File: config.mk
export PLATFORM = ihp-sg13g2
export DESIGN_NAME = fifo_writer_gen
export DESIGN_NICKNAME = d
export VERILOG_FILES = /design/src/rtl/fifo_gen_pkg.sv /design/src/rtl/fifo_writer_gen_gap_timer.sv /design/src/rtl/fifo_writer_gen.sv
export SDC_FILE = /design/constraint.sdc
export NUM_CORES = 1
export LEC_CHECK = 0
export BUFFER_PORTS_ARGS = -buffer_cell sg13g2_buf_2
export CORE_MARGIN = 20
export CORE_UTILIZATION = 40
export DETAILED_ROUTE_END_ITERATION = 6
export HOLD_SLACK_MARGIN = 0.12
export PLACE_DENSITY = 0.6
export SLEW_MARGIN = 30
export SYNTH_ARGS = -nofsm -noshare
export SYNTH_HDL_FRONTEND = slang
export SYNTH_SLANG_ARGS = --single-unit
File: constraint.sdc
create_clock -name CLK -period 1.3 [get_ports CLK]
set_clock_uncertainty 0.2 [all_clocks]
set_input_delay 0.065 -clock CLK [delete_from_list [all_inputs] [get_ports CLK]]
set_output_delay 0.065 -clock CLK [all_outputs]
set_load 0.01 [all_outputs]
File: src/rtl/fifo_gen_pkg.sv
// Shared types and widths for the burst-mode FIFO write generator.
package fifo_gen_pkg;

  typedef enum logic [1:0] {IDLE, BURST, GAP} wr_state_t;

  localparam int WR_COUNT_W = 16;

endpackage

File: src/rtl/fifo_writer_gen_gap_timer.sv
// Loadable down-counter timing the idle gap between bursts; done marks the last gap cycle.
module gap_timer #(
  parameter int GAP_CYCLES = 16
) (
  input  logic CLK,
  input  logic RST,
  input  logic load,
  input  logic run,
  output logic done
);

  localparam int CNT_W = $clog2(GAP_CYCLES + 1);
  localparam logic [CNT_W-1:0] LOAD_VAL = CNT_W'(GAP_CYCLES - 1);

  logic [CNT_W-1:0] count_q;

  always_ff @(posedge CLK) begin
    if (RST) begin
      count_q <= '0;
    end else if (load) begin
      count_q <= LOAD_VAL;
    end else if (run && (count_q != '0)) begin
      count_q <= count_q - CNT_W'(1);
    end
  end

  // Loaded with GAP_CYCLES-1 so the terminal count lands on the final gap cycle.
  assign done = run && (count_q == '0);

endmodule

File: src/rtl/fifo_writer_gen.sv
// Burst write generator: BURST_LEN incrementing words, then GAP_CYCLES idle, never writing into a full FIFO.
// state | meaning: IDLE wait for ENABLE | BURST write pattern while !FULL | GAP count idle cycles
module fifo_writer_gen
  import fifo_gen_pkg::*;
#(
  parameter int DATA_W     = 8,
  parameter int BURST_LEN  = 4,
  parameter int GAP_CYCLES = 16
) (
  input  logic                  CLK,
  input  logic                  RST,
  input  logic                  ENABLE,
  input  logic                  FULL,
  output logic                  WR_EN,
  output logic [DATA_W-1:0]     DIN,
  output logic                  BUSY,
  output logic [WR_COUNT_W-1:0] WR_COUNT,
  output logic                  STALLED
);

  localparam int BEAT_W = $clog2(BURST_LEN + 1);
  localparam logic [BEAT_W-1:0] LAST_BEAT = BEAT_W'(BURST_LEN - 1);

  wr_state_t               state_q, state_d;
  logic [DATA_W-1:0]       pattern_q;
  logic [BEAT_W-1:0]       beat_q;
  logic [WR_COUNT_W-1:0]   wr_count_q;
  logic                    accept;
  logic                    last_beat;
  logic                    gap_load;
  logic                    gap_run;
  logic                    gap_done;

  // Qualified with RST so no write escapes during the reset cycle.
  assign accept    = (state_q == BURST) && !FULL && !RST;
  assign last_beat = accept && (beat_q == LAST_BEAT);

  always_comb begin
    state_d  = state_q;
    gap_load = 1'b0;
    gap_run  = 1'b0;
    case (state_q)
      IDLE: begin
        if (ENABLE) state_d = BURST;
      end
      BURST: begin
        if (last_beat) begin
          state_d  = GAP;
          gap_load = 1'b1;
        end
      end
      GAP: begin
        gap_run = 1'b1;
        if (gap_done) state_d = ENABLE ? BURST : IDLE;
      end
      default: state_d = IDLE;
    endcase
  end

  always_ff @(posedge CLK) begin
    if (RST) begin
      state_q    <= IDLE;
      pattern_q  <= '0;
      beat_q     <= '0;
      wr_count_q <= '0;
    end else begin
      state_q <= state_d;
      if (accept) begin
        pattern_q  <= pattern_q + DATA_W'(1);
        wr_count_q <= wr_count_q + WR_COUNT_W'(1);
        beat_q     <= last_beat ? '0 : beat_q + BEAT_W'(1);
      end
    end
  end

  gap_timer #(
    .GAP_CYCLES (GAP_CYCLES)
  ) u_gap_timer (
    .CLK  (CLK),
    .RST  (RST),
    .load (gap_load),
    .run  (gap_run),
    .done (gap_done)
  );

  assign WR_EN    = accept;
  assign STALLED  = (state_q == BURST) && FULL && !RST;
  assign BUSY     = (state_q != IDLE);
  assign DIN      = pattern_q;
  assign WR_COUNT = wr_count_q;

endmodule

==> results.json <==
{
  "synth_top_flop_cell": "dfrbpq_1",
  "holdWs_ns": -0.179,
  "clk_pin_slew_ns": 0.04,
  "p_leak_nw": 233,
  "dieHeight_um": 130,
  "dp_hpwl_um": 4300,
  "final_area_sq_um": 4360,
  "worst-endpoint-required_ns": 1.21,
  "setup_viol_count_final": 0,
  "cts_buffers": 9,
  "coreArea_sq_um": 7850,
  "synth_cells": 194,
  "finalSetupTns_ns": 0,
  "worstMarginPinSlew_ns": 0.261,
  "switchingPower_mw": 0.316,
  "wl_um": 5830,
  "nets": 310,
  "drive_above_1_share_pct": 17.1,
  "start_util_pct": 41.7,
  "cts.sinks": 34,
  "clock_power_share_pct": 25.9,
  "route.vias.total": 1613,
  "drt_iter0_markers": 76,
  "relSlewSlack_pct": 89.6,
  "cts_hold_buffers": 13,
  "cts_buffer_depth": 2,
  "grt_max_degree": 9,
  "cp-end-kind": "flip-flop",
  "rsz0062_at_grt": "true",
  "grtUsageTotal_pct": 5.08,
  "via_per_inst": 5.20,
  "drc": 0,
  "power_frac_comb_pct": 4.5,
  "antenna_left": 0,
  "yosysTopAreaCellShare_pct": 50.9,
  "hold_depth": 2,
  "min_path_type": "in2reg",
  "gr-total-overflow": 0,
  "slew_violations": 0,
  "seqCellArea_sq_um": 1670,
  "fin_cells": 310,
  "yosys-top-cells-area": "dfrbpq_1 (51%), xnor2_1 (5.3%), a21oi_1 (4.7%), nor2_1 (4.2%), mux2_1 (3.3%)",
  "cts_tree": "built",
  "timing.final.ws_setup_ns": 0.0471,
  "routedWlPerCell_um": 18.8,
  "ys_ff_latch": 34,
  "max_cap_viol_count": 0,
  "rr_worst_depth": 6,
  "critPathKind": "reg2reg",
  "antenna_found_initial": 0,
  "h-tree-depth": 3,
  "synth_top_area_cell": "dfrbpq_1",
  "fp-row-count": 23,
  "failed_checks": "hold timing",
  "layout_min_cycle_time_ns": 1.25,
  "final-hold-violation-count": 5,
  "cp_data_arrival_time_ns": 1.16,
  "grt_pass1_vias": 1659,
  "timing.fmax_mhz": 798,
  "place_area_sq_um": 3950,
  "ir_drop_mv": 3.40,
  "worstPathMaxFanout": 6,
  "drv_fanout": 0,
  "cts-root-buf": "buf_4",
  "seqPwrFrac_pct": 69.5,
  "syn_avg_cell_area_sq_um": 16.9,
  "n_tap_cell": 0,
  "ys_seq_area_share_pct": 50.9,
  "pwr_density_cell_nw_per_um2": 469,
  "die_area_sq_um": 17000,
  "internal_power_mw": 1.73,
  "n_fill_cell": 461,
  "first_pass_iters": 4,
  "status": "complete, but fails checks",
  "multi_input_area_sq_um": 1440,
  "num_io_pins": 31,
  "synth_cell_types": 28,
  "post-route-period-util_pct": 96.4,
  "area_growth_syn_to_layout_pct": 33.5,
  "synth_warnings": 1,
  "grt_pass1_wl_um": 9620,
  "clock_latency_ns": 0.23,
  "place_ws_ns": 0.0393,
  "start_kind": "flip-flop",
  "die_w_um": 130,
  "p_sw_share_pct": 15.5,
  "syn_area_sq_um": 3270,
  "gp_congestion": 0.523,
  "port_buffers": 30,
  "dpl.cell_count": 280,
  "num_antenna_cells": 0
}
[final timing paths]
path	startpoint	to	slack, ns
worst min-delay path	RST	WR_COUNT[1]$_SDFFE_PP0P_	-0.18
worst max-delay path	state_q[1]$_SDFFE_PP0P_	WR_COUNT[14]$_SDFFE_PP0P_	0.05
worst min register to register	beat_q[0]$_SDFFE_PP0P_	beat_q[0]$_SDFFE_PP0P_	0.14
worst max register to register	state_q[1]$_SDFFE_PP0P_	WR_COUNT[14]$_SDFFE_PP0P_	0.05
[cells in the final DEF, fill, tap and decap left out, types with 5 or more instances in the layout]
cell type / n
xnor2_1: 12
inv_1: 20
dfrbpq_1: 33
dlygate4sd3_1: 13
nor4_1: 8
o21ai_1: 12
buf_4: 10
nand2_1: 10
nand4_1: 5
buf_1: 26
nor2b_1: 5
tiehi: 34
buf_2: 36
nor3_1: 10
mux2_1: 6
a21oi_1: 17
nor2_1: 19
nand3b_1: 5
[through the flow]
step / util [%] / power, mW
floorplan: - / 1.48
global placement: 50.3 / 1.51
detailed placement: 50.3 / 1.51
CTS: 55.2 / 2.06
global route: 55.6 / 2.12
finish: 55.6 / 2.05
[layout make-up]
cell class	instances	share of cell area, %
repair buffers	77	17.5
clock buffers	9	2.99
clock inverters	6	0.748
inverters	14	1.75
flip-flops and latches	34	38.2
tie cells	34	5.65
multi-input cells	136	33.1
[logic make-up (layout without fill, tap and decap cells)]
group                     Yosys count  count (layout)  share of synthesized area [%]
other                               1              34                          0.222
and+or+nand+nor                    88              88                           27.1
xor gates and xnor gates           12              12                           5.33
buffers and inverters              23             106                           4.66
AOI/OAI and AO/OA                  30              30                           8.38
muxes                               6               6                           3.33
DFF                                34              34                           50.9
[synthesized netlist by cell type (5+ instances only)]
master / instances
nand2_1: 10
nor4_1: 8
nor2_1: 19
nor2b_1: 5
o21ai_1: 12
nor3_1: 10
nand3b_1: 5
inv_1: 14
xnor2_1: 12
nand4_1: 5
a21oi_1: 17
buf_1: 6
dfrbpq_1: 34
mux2_1: 6
[routing by layer]
layer | wire (um) | GRT usage, % | vias up
Metal3 | 2750 | 8.24 | 10
Metal1 | - | - | 902
Metal5 | 0 | 0 | -
Metal4 | 55 | 0 | 0
Metal2 | 3020 | 12.6 | 701
[power groups by stage]
stage | Sequential, mW | Clock (mW) | Combinational (mW)
5_1_grt | 1.42 | 0.598 | 0.105
2_1_floorplan | 1.44 | 0 | 0.0420
6_report | 1.42 | 0.530 | 0.0931
3_3_place_gp | 1.44 | 0 | 0.0703
3_5_place_dp | 1.44 | 0 | 0.0708
4_1_cts | 1.42 | 0.550 | 0.0909
[worst max-delay path: stages, from the launching register on]
cell and delay, ns:
dfrbpq_1 0.19, nand2b_2 0.13, or4_1 0.26, buf_8 0.10, buf_1 0.08, o21ai_1 0.10
a21oi_1 0.08
[registers in the layout, summed over array words and instances (netlist names)]
| name | cells |
|---|---|
| DIN | 8 |
| WR_COUNT | 16 |
| beat_q | 3 |
| state_q | 2 |
| u_gap_timer.count_q | 5 |
[repair_timing]
| action | in CTS | in global routing |
|---|---|---|
| setup buffers | 1 | 1 |
| endpoints found under the hold margin | 18 | 10 |
| endpoints found under the setup margin | 2 | 19 |
| resized for setup | 2 | 7 |
| pin swaps | 1 | 7 |
(Power assumes the default switching activity.)
